File: config.mk
export PLATFORM = ihp-sg13g2
export DESIGN_NAME = deserializator
export DESIGN_NICKNAME = d
export VERILOG_FILES = /design/src/rtl/deserializator.sv
export SDC_FILE = /design/constraint.sdc
export NUM_CORES = 1
export LEC_CHECK = 0
export BUFFER_PORTS_ARGS = -buffer_cell sg13g2_buf_2
export CORE_UTILIZATION = 57
export CTS_BUF_LIST = sg13g2_buf_4
export CTS_CLUSTER_DIAMETER = 120
export DETAILED_ROUTE_END_ITERATION = 6
export PLACE_DENSITY = 0.82
export SYNTH_ARGS = -nofsm -noshare
export SYNTH_HDL_FRONTEND = slang
export SYNTH_SLANG_ARGS = --single-unit
File: constraint.sdc
create_clock -name clk_i -period 1.5 [get_ports clk_i]
set_input_delay 0.3 -clock clk_i [delete_from_list [all_inputs] [get_ports clk_i]]
set_output_delay 0.3 -clock clk_i [all_outputs]
set_load 0.02 [all_outputs]
File: src/rtl/deserializator.sv
// Serial-to-parallel receiver: collects MSB-first frames of 1..DATA_W bits and
// emits each left-aligned word with its bit count; frames shorter than MIN_LEN are flagged.
module deserializator #(
  parameter int DATA_W  = 16,
  parameter int MOD_W   = $clog2(DATA_W),
  parameter int MIN_LEN = 3
) (
  input  logic              clk_i,
  input  logic              rst_i,
  input  logic              ser_data_i,
  input  logic              ser_data_val_i,
  output logic [DATA_W-1:0] deser_data_o,
  output logic [MOD_W-1:0]  deser_data_mod_o,
  output logic              deser_data_val_o,
  output logic              frame_err_o,
  output logic              busy_o
);

  localparam int CNT_W = $clog2(DATA_W + 1);

  typedef enum logic {
    IDLE,
    COLLECT
  } state_t;

  state_t             state, state_n;
  logic [DATA_W-1:0]  sh, sh_n;
  logic [CNT_W-1:0]   cnt, cnt_n;
  logic [DATA_W-1:0]  data_n;
  logic [MOD_W-1:0]   mod_n;
  logic               val_n, err_n;

  logic [DATA_W-1:0]  base;
  logic [DATA_W-1:0]  sh_cap;
  logic [CNT_W-1:0]   cnt_inc;

  always_ff @(posedge clk_i or posedge rst_i) begin
    if (rst_i) begin
      state            <= IDLE;
      sh               <= '0;
      cnt              <= '0;
      deser_data_o     <= '0;
      deser_data_mod_o <= '0;
      deser_data_val_o <= 1'b0;
      frame_err_o      <= 1'b0;
      busy_o           <= 1'b0;
    end else begin
      state            <= state_n;
      sh               <= sh_n;
      cnt              <= cnt_n;
      deser_data_o     <= data_n;
      deser_data_mod_o <= mod_n;
      deser_data_val_o <= val_n;
      frame_err_o      <= err_n;
      busy_o           <= (cnt_n != '0);
    end
  end

  always_comb begin
    state_n = state;
    sh_n    = sh;
    cnt_n   = cnt;
    data_n  = deser_data_o;
    mod_n   = deser_data_mod_o;
    val_n   = 1'b0;
    err_n   = 1'b0;

    // The first bit of a frame starts from a cleared register so short frames
    // come out with zeroed LSBs.
    base    = (state == IDLE) ? '0 : sh;
    sh_cap  = base | (DATA_W'(ser_data_i) << (CNT_W'(DATA_W - 1) - cnt));
    cnt_inc = cnt + CNT_W'(1);

    if (ser_data_val_i) begin
      if (cnt_inc == CNT_W'(DATA_W)) begin
        val_n   = 1'b1;
        data_n  = sh_cap;
        mod_n   = '0;
        sh_n    = sh_cap;
        cnt_n   = '0;
        state_n = IDLE;
      end else begin
        sh_n    = sh_cap;
        cnt_n   = cnt_inc;
        state_n = COLLECT;
      end
    end else if (state == COLLECT) begin
      if (cnt >= CNT_W'(MIN_LEN)) begin
        val_n  = 1'b1;
        data_n = sh;
        mod_n  = cnt[MOD_W-1:0];
      end else begin
        err_n  = 1'b1;
      end
      cnt_n   = '0;
      state_n = IDLE;
    end
  end

endmodule

### Word-level counts from Yosys, hierarchy flattened

Index checks and enable logic that the tools add are counted.

| word-level totals | value |
|---|---|
| register bits | 45 |
| bits in writable memories | 0 |
| latch bits | 0 |
| ROM bits | 0 |
| output and inout bits | 23 |
| input port bits | 4 |
| memories kept | 0 |

| cells by class | value |
|---|---|
| magnitude comparators | 1 |
| eq/ne operators | 2 |
| mux-type cells | 21 |
| multiply operators | 0 |
| add/subtract/negate cells | 2 |
| reductions and logical operators | 4 |
| div/mod/pow operators | 0 |
| shifts and indexed selects | 1 |
| bitwise gates (word level) | 1 |

Operator list:

| operator | number |
|---|---|
| $mux W16 | 5 |
| $mux W4 | 4 |
| $or A16 B16 Y16 | 1 |
| $shl A1 B5 Y16 | 1 |
| $mux W5 | 3 |
| $mux W1 | 9 |
| $add A5 B1 Y5 const B | 1 |
| $eq A5 B5 Y1 const B | 1 |
| $ge A5 B2 Y1 const B | 1 |
| $reduce_bool A5 Y1 | 1 |
| $sub A4 B5 Y5 const A | 1 |
| $reduce_bool A2 Y1 | 2 |
| $reduce_and A3 Y1 | 1 |
| $ne A2 B1 Y1 const B | 1 |

### Logic depth before layout (Yosys ltp)

Gate-level depths: netlist of run 1.

| logic depth | value |
|---|---|
| depth after elaboration | 5 |
| gate-level depth with buffers | 7 |

### Worst setup path before layout of run 1

OpenSTA, ideal clock, no wires.

| path | value |
|---|---|
| path kind | input -> register |
| start | input port ser_data_val_i |
| end | register deser_data_o[0] |
| path slack | 0.362 ns |
| library setup time | 0.122 ns |
| required time | 1.378 ns |
| arrival time | 1.016 ns |
| buffers on the path | 3 |
| stages on the path | 7 |
| path through | buf_1 > nand2b_1 > a21oi_2 > nor2b_1 > buf_8 > buf_16 > mux2_1 |

| on the way | value |
|---|---|
| word-level cells in the longest chain between the ends | 2 |

RTL lines:

| item | line | text |
|---|---|---|
| start: declaration | 11 | `input logic ser_data_val_i,` |
| $ne A2 B1 Y1 (no line) or $reduce_bool A2 Y1 (tied branches) | - |  |
| $reduce_and A3 Y1 (no line) | - |  |
| end signal: assignment | 51 | `deser_data_o <= data_n;` |
| end: declaration | 12 | `output logic [DATA_W-1:0] deser_data_o,` |

Several ways; a longest one is shown, not always the timed one.
A chain may end at the register's enable or synchronous reset.

### Worst setup path in the final report of run 1

| path | value |
|---|---|
| start | register cnt[2] |
| end | register deser_data_o[3] |

| on the way | value |
|---|---|
| word-level cells in the longest chain between the ends | 5 |

RTL lines:

| item | line | text |
|---|---|---|
| start: declaration | 28 | `logic [CNT_W-1:0] cnt, cnt_n;` |
| start signal: assignment | 50 | `cnt <= cnt_n;` |
| parallel branches: the longest is 5 deep, another holds $add A5 B1 Y5 | - |  |

Parallel ways; which one is timed is not known. The select of a mux whose other input is x is not followed.

==> run summary, run 1 <==
The flow ran to the end, and the final reports show no timing, DRC or antenna violations. The number of remaining DRC errors came out at 0. The global routing usage summed across all routing layers came out at 6.82%. The number of global-route vias before repair came out at 1412.

The die is 112 um wide. The slew at the pin with the worst max-slew slack came out at 285 ps. The TritonCTS sink count is 45.

The worst pin sits at a relative slew slack of 88.6%. In the final layout, the share of cells above drive strength 1 is 20.7%. The data arrival time of the critical path came out at 1460 ps.

The max-fanout violation count came out at 0. After clock tree synthesis, the flow added hold-fix buffers numbering 0. The final hold violation count is 0.

The wire-length estimate of the detail-placed layout is 4.30 mm. The number of well taps is 0. For the final database, setup skew stands at 5.63 ps.

The number of max-slew violations in the final report is 0. The number of antenna violations at the first check in global routing came to 0. The endpoint required time on the critical path is 1610 ps.

The total negative slack for setup checks came out at 0 ps. The sum of routed wire length over all layers came out at 5.51 mm. The number of ports placed on the die boundary is 27. The relative contribution of the clock network to total power is 17.3%.

The fill cell total of the finished layout came out at 281. The largest stage delay on the critical path came out at 260 ps. The total congestion overflow is 0.

The area inside the core boundary is 5810 sq um. The total number of H-tree levels came out at 3. The via-per-instance ratio came out at 6.33. The violation count after the first detailed-route iteration came out at 110. After synthesis, flip-flops and latches occupy 64.9% of the total area. The netlist area before placement is 3390 sq um. The number of warning messages in the yosys log is 1. The die area is 12600 sq um. The number of setup violations in the final report is 0.

Post-CTS repair changed the size of 0 cells. The maximum number of pins on one net before global-route repair is 9. The placed cell area came out at 3640 sq um. Dividing the detail-routed wire length by the instance count gives 27.1 um. The vertical extent of the die came out at 112 um. The number of rows created at floorplan came out at 20. The cell leakage power came out at 148 nW. The slowest stage of the critical path belongs to the cell sg13g2_dfrbpq_1.

The area growth from synthesis to final layout is 11.5%. The final period demand of the worst path came out at 1350 ps. The number of nets in the finished design is 206.

The proportion of total power due to net switching is 19.2%. The mean cell area of the mapped netlist came out at 22.0 sq um. The cell area after layout is 3780 sq um.

The first global-routing pass estimated 9.03 mm of wire. The net count of the mapped netlist is 158. CTS placed an instance of sg13g2_buf_4 at the clock tree root. The detailed-route via count came out at 1286. The number of buffers on the longest clock path is 2. The total of max-cap violations came out at 0.

The post-synthesis cell type count is 25. The worst setup path is of the flip-flop to flip-flop kind. The starting utilization of the core area is 58.5%. The clock transition at the registers of the reported paths came out at 50 ps. The maximum vdd ir drop came out at 5.03 mV. The clock latency at the later pin of the worst-skew pair came out at 230 ps. The number of diodes came out at 0.

The kind of start point of the critical path is a flip-flop. In this run the worst path has a maximum fanout of 8. After technology mapping, the gate count stands at 154. The final period utilization came out at 89.9%. The congestion estimate from routability-driven global placement came to 0.505. During placement, the flow inserted port buffers numbering 26. Combinational logic burns 14.0% of the power.

The maximum frequency from static timing analysis came out at 741 MHz. TritonCTS built the clock tree. The internal power contribution is 2.24 mW. The number of buffers inserted during clock tree synthesis came out at 9. The flop and latch count out of synthesis is 45.

The antenna violation net count after detailed routing came out at 0. Walking the worst path, the cells encountered are nor3_2 > a21oi_2 > nor2b_1 > buf_1 > mux2_1. The power dissipated by switching net loads is 0.533 mW. The setup fix buffers added after clock tree synthesis is 0. STA classifies the critical path endpoint as a flip-flop.

The tightest min-delay check is of the flip-flop to flip-flop type. The first-pass iteration count of the detailed router came out at 4. Setup repair after global routing left no endpoint under its margin. The power density relative to cell area came out at 734 nW/um^2. The relative contribution of sequential cells to total power is 68.7%.
critical path: cells and delay by family, from the launching register on:
kind / cells / cell delay, ps
multiplexers: 1 / 210
AND/OR/NAND/NOR: 2 / 370
buffers and inverters: 1 / 250
AO/OA/AOI/OAI: 1 / 140
flip-flops: 1 / 260
sequential cells by signal, summed over array words and instances, names as in the netlist:
| name | cells |
|---|---|
| deser_data_o | 16 |
| deser_data_mod_o | 4 |
| busy_o | 1 |
| deser_data_val_o | 1 |
| state | 1 |
| sh | 16 |
| frame_err_o | 1 |
| cnt | 5 |
cells by family (layout without fill, tap and decap cells):
kind of cell | after synthesis | count (layout) | synth area share [%]
and+or+nand+nor | 49 | 49 | 12.6
muxes | 17 | 17 | 9.09
AOI/OAI and AO/OA | 26 | 26 | 7.43
xor gates and xnor gates | 2 | 2 | 0.855
DFF | 45 | 45 | 64.9
buffers and inverters | 15 | 64 | 5.08
layer usage:
layer   GRT usage, %  wire (um)
Metal2          18.2       2910
Metal3          9.69       2300
Metal4         0.501        289
Metal5             0          0
path summary, 6_finish.rpt:
kind                            startpoint             endpoint  slack [ps]  cells after the start
worst min register to register      sh[15]               sh[15]         300                      2
worst max register to register      cnt[2]      deser_data_o[3]         150                      5
worst min-delay path                sh[15]               sh[15]         300                      2
max in group asynchronous            rst_i  deser_data_mod_o[0]         720                      4
worst max-delay path                cnt[2]      deser_data_o[3]         150                      5
min in group asynchronous            rst_i                sh[5]         420                      2
area by class of cell:
cell class,count,area [sq um],share of cell area (%)
repair buffers,44,372,9.83
clock inverters,3,16.3,0.431
multi-input cells,94,1020,26.9
clock buffers,9,131,3.45
flip-flops and latches,45,2200,58.2
inverters,8,43.5,1.15
Yosys cell counts:
cell | count | area [sq um]
sg13g2_mux2_1 | 17 | 308
sg13g2_buf_16 | 1 | 45.4
sg13g2_nor2_1 | 4 | 29.0
sg13g2_a21oi_2 | 1 | 14.5
sg13g2_inv_1 | 8 | 43.5
sg13g2_nor3_2 | 1 | 16.3
sg13g2_nand3_1 | 4 | 36.3
sg13g2_and2_2 | 1 | 10.9
sg13g2_nand2_1 | 21 | 152
sg13g2_nor2b_2 | 1 | 12.7
sg13g2_nand2b_1 | 4 | 36.3
sg13g2_xnor2_1 | 2 | 29.0
sg13g2_and3_1 | 2 | 25.4
sg13g2_buf_8 | 2 | 47.2
sg13g2_buf_4 | 1 | 14.5
sg13g2_buf_1 | 3 | 21.8
sg13g2_or2_1 | 1 | 9.07
sg13g2_and2_1 | 2 | 18.1
sg13g2_dfrbpq_1 | 45 | 2200
sg13g2_a21oi_1 | 1 | 9.07
sg13g2_a22oi_1 | 2 | 21.7
sg13g2_nor2b_1 | 3 | 27.2
sg13g2_o21ai_1 | 20 | 181
sg13g2_a21o_1 | 2 | 25.4
sg13g2_nand4_1 | 5 | 54.4
through the flow:
step	cells	hold WS [ps]	util [%]	total power, mW	setup WS (ps)
6_report	203	300	65.2	2.78	151
3_3_place_gp	191	282	62.7	2.31	246
3_5_place_dp	191	289	62.7	2.33	128
5_1_grt	203	301	65.2	2.89	36.2
2_1_floorplan	154	269	-	2.18	207
4_1_cts	203	299	65.2	2.80	141
cell usage in the layout (no fill, tap or decap), drive strengths merged:
cell,count
a21oi,2
inv,11
nor2,4
nand4,5
dfrbpq,45
nor2b,4
a21o,2
nand2b,4
nor3,1
nand3,4
and3,2
mux2,17
buf,53
a22oi,2
and2,3
nand2,21
or2,1
o21ai,20
xnor2,2
power groups by stage:
| stage | registers, mW | clock network (mW) | logic, mW |
|---|---|---|---|
| 3_5_place_dp | 1.93 | 0 | 0.396 |
| 5_1_grt | 1.92 | 0.533 | 0.431 |
| 4_1_cts | 1.91 | 0.486 | 0.399 |
| 3_3_place_gp | 1.92 | 0 | 0.386 |
| 6_report | 1.91 | 0.480 | 0.390 |
| 2_1_floorplan | 1.98 | 0 | 0.200 |
(Power assumes the default switching activity.)
==> run 2: changes to the inputs <==
--- a/config.mk
+++ b/config.mk
@@ -10,6 +10,7 @@
 export CTS_BUF_LIST = sg13g2_buf_4
 export CTS_CLUSTER_DIAMETER = 120
 export DETAILED_ROUTE_END_ITERATION = 6
+export MAX_ROUTING_LAYER = Metal4
 export PLACE_DENSITY = 0.82
 export SYNTH_ARGS = -nofsm -noshare
 export SYNTH_HDL_FRONTEND = slang
==> run 2 against run 1 <==
Critical path depth did not move. Worst hold slack lost 2.0 ps. Count of clock-buffer cells in the layout unchanged. Core utilization did not move. First-iteration DRC count is 6.4% higher. Critical path type unchanged. Largest power group unchanged. Highest routed layer unchanged.
==> run summary, run 2 (synthesized netlist as in run 1, its figures left out) <==
The total design power came out at 2.78 mW (about the same). The cell leakage power is 148 nW (unchanged). The final period utilization is 91.1% (+1.1 points). The number of I/O port buffers is 26 (unchanged). The antenna violation net count after detailed routing came out at 0 (unchanged). The power density relative to cell area is 734 nW/um^2 (about the same).

The largest registers in the layout are deser_data_o (16), sh (16), cnt (5). STA classifies the critical path startpoint as a flip-flop. The worst slew margin relative to its limit came out at 88.7% (about the same). The total congestion overflow was 0 (unchanged). The setup skew after layout is 5.61 ps (-0.0188 ps).

The maximum vdd ir drop is 5.03 mV (about the same). The global-route wire length before repair is 9.06 mm (+0.40%). The critical setup path kind is flip-flop to flip-flop. The setup fix buffers added after clock tree synthesis came out at 0 (unchanged). The cell area after layout was 3780 sq um (unchanged). The data arrival time of the critical path came out at 1470 ps (about the same).

The number of max-slew violations in the final report is 0 (unchanged). The clock latency at the later pin of the worst-skew pair came to 230 ps (about the same). The quantity of hold-fixing buffers added after cts came out at 0 (unchanged).

The number of setup violations in the final report is 0 (unchanged). The half-perimeter wire length after detailed placement came to 4.30 mm (unchanged). The TritonCTS sink count came to 45 (unchanged). The fill cell total of the finished layout came out at 281 (unchanged). The standard cell with the maximum stage delay on the critical path is sg13g2_dfrbpq_1. The starting utilization of the core area is 58.5% (unchanged). The final period demand of the worst path came out at 1370 ps (+17.1 ps). The number of nets in the finished design is 206 (unchanged). Leaving out fill and tap cells, the most frequent cell in the layout is sg13g2_dfrbpq_1. The area growth from synthesis to final layout was 11.5% (unchanged).

The endpoint required time on the critical path came out at 1610 ps (about the same). The post-CTS resize count is 0 (unchanged). The footprint of the flip-flops and latches came out at 2200 sq um (unchanged). The wire length per cell after detailed routing came out at 27.2 um (+0.40%). The worst hold slack after final layout came to 298 ps (-2.02 ps). The total number of H-tree levels came out at 3 (unchanged). TritonCTS built the clock tree. The number of global-route vias before repair is 1412 (unchanged). The detailed-route via count came out at 1300 (+1.1%).

The number of remaining DRC errors came out at 0 (unchanged). Traced cell by cell, the critical path runs through nor3_2 > a21oi_2 > nor2b_1 > buf_1 > mux2_1. The share of the core filled with cells came out at 65.2% (unchanged). The width of the die came out at 112 um (unchanged). The flow ran to the end, and the final reports show no timing, DRC or antenna violations.

The number of well taps came out at 0 (unchanged). The clock transition at the registers of the reported paths came out at 50 ps (about the same). The nature of the critical path endpoint is a flip-flop. The global routing usage summed across all routing layers came out at 9.49% (+2.7 points). The maximum frequency from static timing analysis came out at 732 MHz (-1.3%). The library cells used most frequently in the layout, excluding fill and tap cells, are sg13g2_dfrbpq_1, sg13g2_buf_2, sg13g2_nand2_1, sg13g2_o21ai_1, sg13g2_mux2_1. The final hold violation count is 0 (unchanged). The first-pass iteration count of the detailed router was 4 (unchanged). The die area is 12600 sq um (unchanged).

The number of ports placed on the die boundary is 27 (unchanged). The max-fanout violation count is 0 (unchanged). The slew at the pin with the worst max-slew slack was 284 ps (-0.558 ps).

The largest stage delay on the critical path came to 260 ps (about the same). Setup repair after global routing left no endpoint under its margin. The area inside the core boundary is 5810 sq um (unchanged). The total negative slack for setup checks came to 0 ps (unchanged).

The share of final-layout standard cells stronger than drive strength 1 is 20.7% (unchanged). Clock tree synthesis selected as its root buffer the cell sg13g2_buf_4. The via-per-instance ratio is 6.40 (+1.1%). The placed cell area is 3640 sq um (unchanged). The maximum number of pins on one net before global-route repair came out at 9 (unchanged). The vertical extent of the die came out at 112 um (unchanged).

The number of buffers on the longest clock path is 2 (unchanged). The number of buffers inserted during clock tree synthesis came to 9 (unchanged). The sum of routed wire length over all layers was 5.53 mm (+0.40%). The number of antenna violations at the first check in global routing came to 0 (unchanged). The largest fanout of any net on the critical path came out at 8 (unchanged). The area used by multi-input combinational logic is 1020 sq um (unchanged).

The total of max-cap violations was 0 (unchanged). The placer congestion estimate is 0.625 (+24%). The path class of the lowest-slack min-delay path is flip-flop to flip-flop. The violation count after the first detailed-route iteration is 117 (+6.4%). The number of rows created at floorplan was 20 (unchanged).

The number of diodes is 0 (unchanged).
-- run 2: per-stage QoR --
stage,worst slack (ps),std cells
floorplan,207,154
global placement,246,191
detailed placement,128,191
CTS,141,203
global route,35.1,203
finish,134,203
-- run 2: layer usage --
layer	wire length [um]	share of wire, %	GRT usage (%)
Metal2	2940	53	18.2
Metal3	2330	42	9.69
Metal4	259	4.7	0.501
Metal5	0	0	-
-- run 2: path summary, 6_finish.rpt --
kind                            startpoint                  end  slack (ps)  cells after the start
worst max-delay path                cnt[2]      deser_data_o[3]         130                      5
worst min-delay path                sh[15]               sh[15]         300                      2
worst max register to register      cnt[2]      deser_data_o[3]         130                      5
worst min register to register      sh[15]               sh[15]         300                      2
max in group asynchronous            rst_i  deser_data_mod_o[0]         720                      4
min in group asynchronous            rst_i                sh[5]         420                      2
-- run 2: cell type report --
cell class | count | area share, %
clock buffer | 9 | 3.45
clock inverter | 3 | 0.431
inverter | 8 | 1.15
multi-input combinational | 94 | 26.9
sequential | 45 | 58.2
timing repair buffer | 44 | 9.83
-- run 2: critical path, delay by kind of cell (launching register included) --
| kind | cells | cell delay, ps |
|---|---|---|
| compound gates | 1 | 140 |
| buf+inv | 1 | 250 |
| flops | 1 | 260 |
| mux | 1 | 210 |
| simple gates | 2 | 380 |
-- run 2: where the power goes --
| part | switching [mW] | internal (mW) |
|---|---|---|
| sequential | 0.0607 | 1.85 |
| combinational | 0.220 | 0.170 |
| clock | 0.253 | 0.226 |
==> run 3: changes to the inputs <==
--- a/config.mk
+++ b/config.mk
@@ -6,12 +6,13 @@
 export NUM_CORES = 1
 export LEC_CHECK = 0
 export BUFFER_PORTS_ARGS = -buffer_cell sg13g2_buf_2
-export CORE_UTILIZATION = 57
-export CTS_BUF_LIST = sg13g2_buf_4
+export CORE_MARGIN = 22
+export CORE_UTILIZATION = 56
+export CTS_BUF_LIST = sg13g2_buf_4 sg13g2_buf_8 sg13g2_buf_16
 export CTS_CLUSTER_DIAMETER = 120
 export DETAILED_ROUTE_END_ITERATION = 6
 export MAX_ROUTING_LAYER = Metal4
-export PLACE_DENSITY = 0.82
+export PLACE_DENSITY = 0.81
 export SYNTH_ARGS = -nofsm -noshare
 export SYNTH_HDL_FRONTEND = slang
 export SYNTH_SLANG_ARGS = --single-unit
==> run 3 against run 2 <==
Sequential power about the same. Critical endpoint is now deser_data_o[10]. Final cell count grew 0.49%. Power grew 0.23%. Critical path depth did not move. Clock power grew 2%. Routed wire length is 2.9% lower. Critical path type unchanged. Worst setup slack improved by 95 ps. Sequential share of layout area is 0.14 points lower. First-iteration DRC count decreased by 47%. Clock skew down 2.1 ps. Register-to-register slack better by 95 ps.
==> run summary, run 3 (synthesized netlist as in run 1, its figures left out) <==
The wire length per cell after detailed routing came out at 26.3 um (-3.3%). The largest fanout of any net on the critical path is 8 (unchanged). The master cell of the clock root buffer is sg13g2_buf_4.

Setup repair after global routing left no endpoint under its margin. The starting utilization of the core area is 57.7% (-0.72 points). The data arrival time of the critical path came out at 1380 ps (-90 ps). The detailed-route via count came to 1251 (-3.8%).

The number of ports placed on the die boundary is 27 (unchanged). The via-per-instance ratio is 6.13 (-4.2%). The Metal4 wirelength from detailed routing came out at 84 um (-68%).

The number of I/O port buffers came out at 26 (unchanged). The path class of the tightest hold or removal check is flip-flop to flip-flop. The global-route wire length before repair was 8.58 mm (-5.4%). The maximum number of pins on one net before global-route repair came out at 9 (unchanged). The worst slew margin relative to its limit was 88.9% (+0.28 points). The endpoint required time on the critical path came out at 1610 ps (about the same). The sum of routed wire length over all layers came to 5.37 mm (-2.9%). The placer congestion estimate came out at 0.606 (-3.1%). The flow ran to the end, and the final reports show no timing, DRC or antenna violations.

The clock latency at the later pin of the worst-skew pair came out at 220 ps (about the same). The total negative slack for setup checks is 0 ps (unchanged). Relative to the synthesized area, the layout overhead comes to 11.8%.

The total of max-cap violations is 0 (unchanged). The number of nets in the finished design is 207 (+0.49%). The global routing usage summed across all routing layers is 7.64% (-1.8 points). The cell leakage power came out at 154 nW (+3.9%). The number of remaining DRC errors is 0 (unchanged).

The power density relative to cell area is 734 nW/um^2 (about the same). The first-pass iteration count of the detailed router is 4 (unchanged). The total number of H-tree levels was 3 (unchanged).

The critical path is of the flip-flop to flip-flop type. The total congestion overflow is 0 (unchanged). The setup fix buffers added after clock tree synthesis came out at 0 (unchanged). The number of setup violations in the final report is 0 (unchanged). The library cell used most frequently in the layout, excluding fill and tap cells, is sg13g2_dfrbpq_1. The number of global-route vias before repair was 1362 (-3.5%). The clock transition at the registers of the reported paths is 50 ps (about the same). The TritonCTS sink count is 45 (unchanged). The violation count after the first detailed-route iteration came to 62 (-47%).

The nature of the critical path endpoint is a flip-flop. The worst hold slack after final layout is 300 ps (+1.32 ps). The half-perimeter wire length after detailed placement is 4.10 mm (-4.8%). The number of well taps is 0 (unchanged). The wire length on Metal2 was 3.01 mm (+2.3%). The maximum frequency from static timing analysis came to 787 MHz (+7.5%). The quantity of hold-fixing buffers added after cts is 0 (unchanged). The number of buffers inserted during clock tree synthesis came out at 9 (unchanged). The final period utilization is 84.7% (-6.4 points). The number of antenna violations at the first check in global routing is 0 (unchanged). The vertical extent of the die is 122 um (+8.6%). The final hold violation count came out at 0 (unchanged).

TritonCTS built the clock tree. The number of rows created at floorplan came out at 20 (unchanged). The maximum vdd ir drop was 6.90 mV (+37%). The slew at the pin with the worst max-slew slack came out at 278 ps (-6.98 ps). The number of max-slew violations in the final report came out at 0 (unchanged). The setup skew after layout came out at 3.56 ps (-2.06 ps). The number of diodes came out at 0 (unchanged). The antenna violation net count after detailed routing came out at 0 (unchanged). The largest registers in the layout are deser_data_o (16), sh (16), cnt (5).

The final period demand of the worst path came out at 1270 ps (-95.4 ps). The die area came to 14800 sq um (+18%). The top cell types in the final layout, fill and taps aside, are sg13g2_dfrbpq_1, sg13g2_buf_2, sg13g2_nand2_1, sg13g2_o21ai_1, sg13g2_mux2_1. The post-CTS resize count came out at 0 (unchanged).

The max-fanout violation count came to 0 (unchanged). The wire length on Metal3 is 2.28 mm (-2.1%). The width of the die came out at 122 um (+8.6%). The share of final-layout standard cells stronger than drive strength 1 came out at 21.1% (+0.39 points).

The number of buffers on the longest clock path came to 2 (unchanged). The area inside the core boundary came out at 5880 sq um (+1.3%). STA classifies the critical path startpoint as a flip-flop.
[run 3: cell count changes in the layout (fill, tap and decap cells not counted), sizes merged]
| cell | delta |
|---|---|
| buf | +1 |
[run 3: path summary, 6_finish.rpt]
check                      depth (start not counted)  slack [ps]          endpoint   start
hold / removal                                     2         300            sh[10]  sh[10]
min in group asynchronous                          2         410             sh[1]   rst_i
setup reg to reg                                   5         230  deser_data_o[10]  cnt[2]
hold reg to reg                                    2         300            sh[10]  sh[10]
max in group asynchronous                          4         710             sh[0]   rst_i
setup / recovery                                   5         230  deser_data_o[10]  cnt[2]
[run 3: cell type report]
| class | instances | area (sq um) |
|---|---|---|
| flip-flops and latches | 45 | 2200 |
| clock inverters | 3 | 16.3 |
| clock buffers | 9 | 131 |
| fillers | 272 | 2080 |
| inverters | 8 | 43.5 |
| repair buffers | 45 | 381 |
| multi-input cells | 94 | 1020 |
[run 3: power by group]
group | total, mW | internal [mW] | switching (mW)
clock | 0.487 | 0.227 | 0.260
combinational | 0.394 | 0.172 | 0.223
sequential | 1.90 | 1.85 | 0.0562
total | 2.79 | 2.25 | 0.539
[run 3: through the flow]
step / std cells / utilization, % / setup slack, ps / total power, mW / cell area (sq um)
floorplan: 154 / - / 207 / 2.18 / 3390
global placement: 192 / 62.0 / 280 / 2.31 / 3650
detailed placement: 192 / 62.0 / 225 / 2.33 / 3650
CTS: 204 / 64.5 / 228 / 2.81 / 3790
global route: 204 / 64.5 / 126 / 2.88 / 3790
finish: 204 / 64.5 / 230 / 2.79 / 3790
[run 3: worst max-delay path: stages, from the launching register on]
cell,delay [ps]
sg13g2_dfrbpq_1,250
sg13g2_nor3_2,170
sg13g2_a21oi_2,130
sg13g2_nor2b_1,220
sg13g2_buf_2,200
sg13g2_mux2_1,180
[run 3: metal layers]
metal	global-route usage (%)	part of all wire [%]
Metal2	14.6	56
Metal3	8.17	42
Metal4	0	1.6
Metal5	-	0
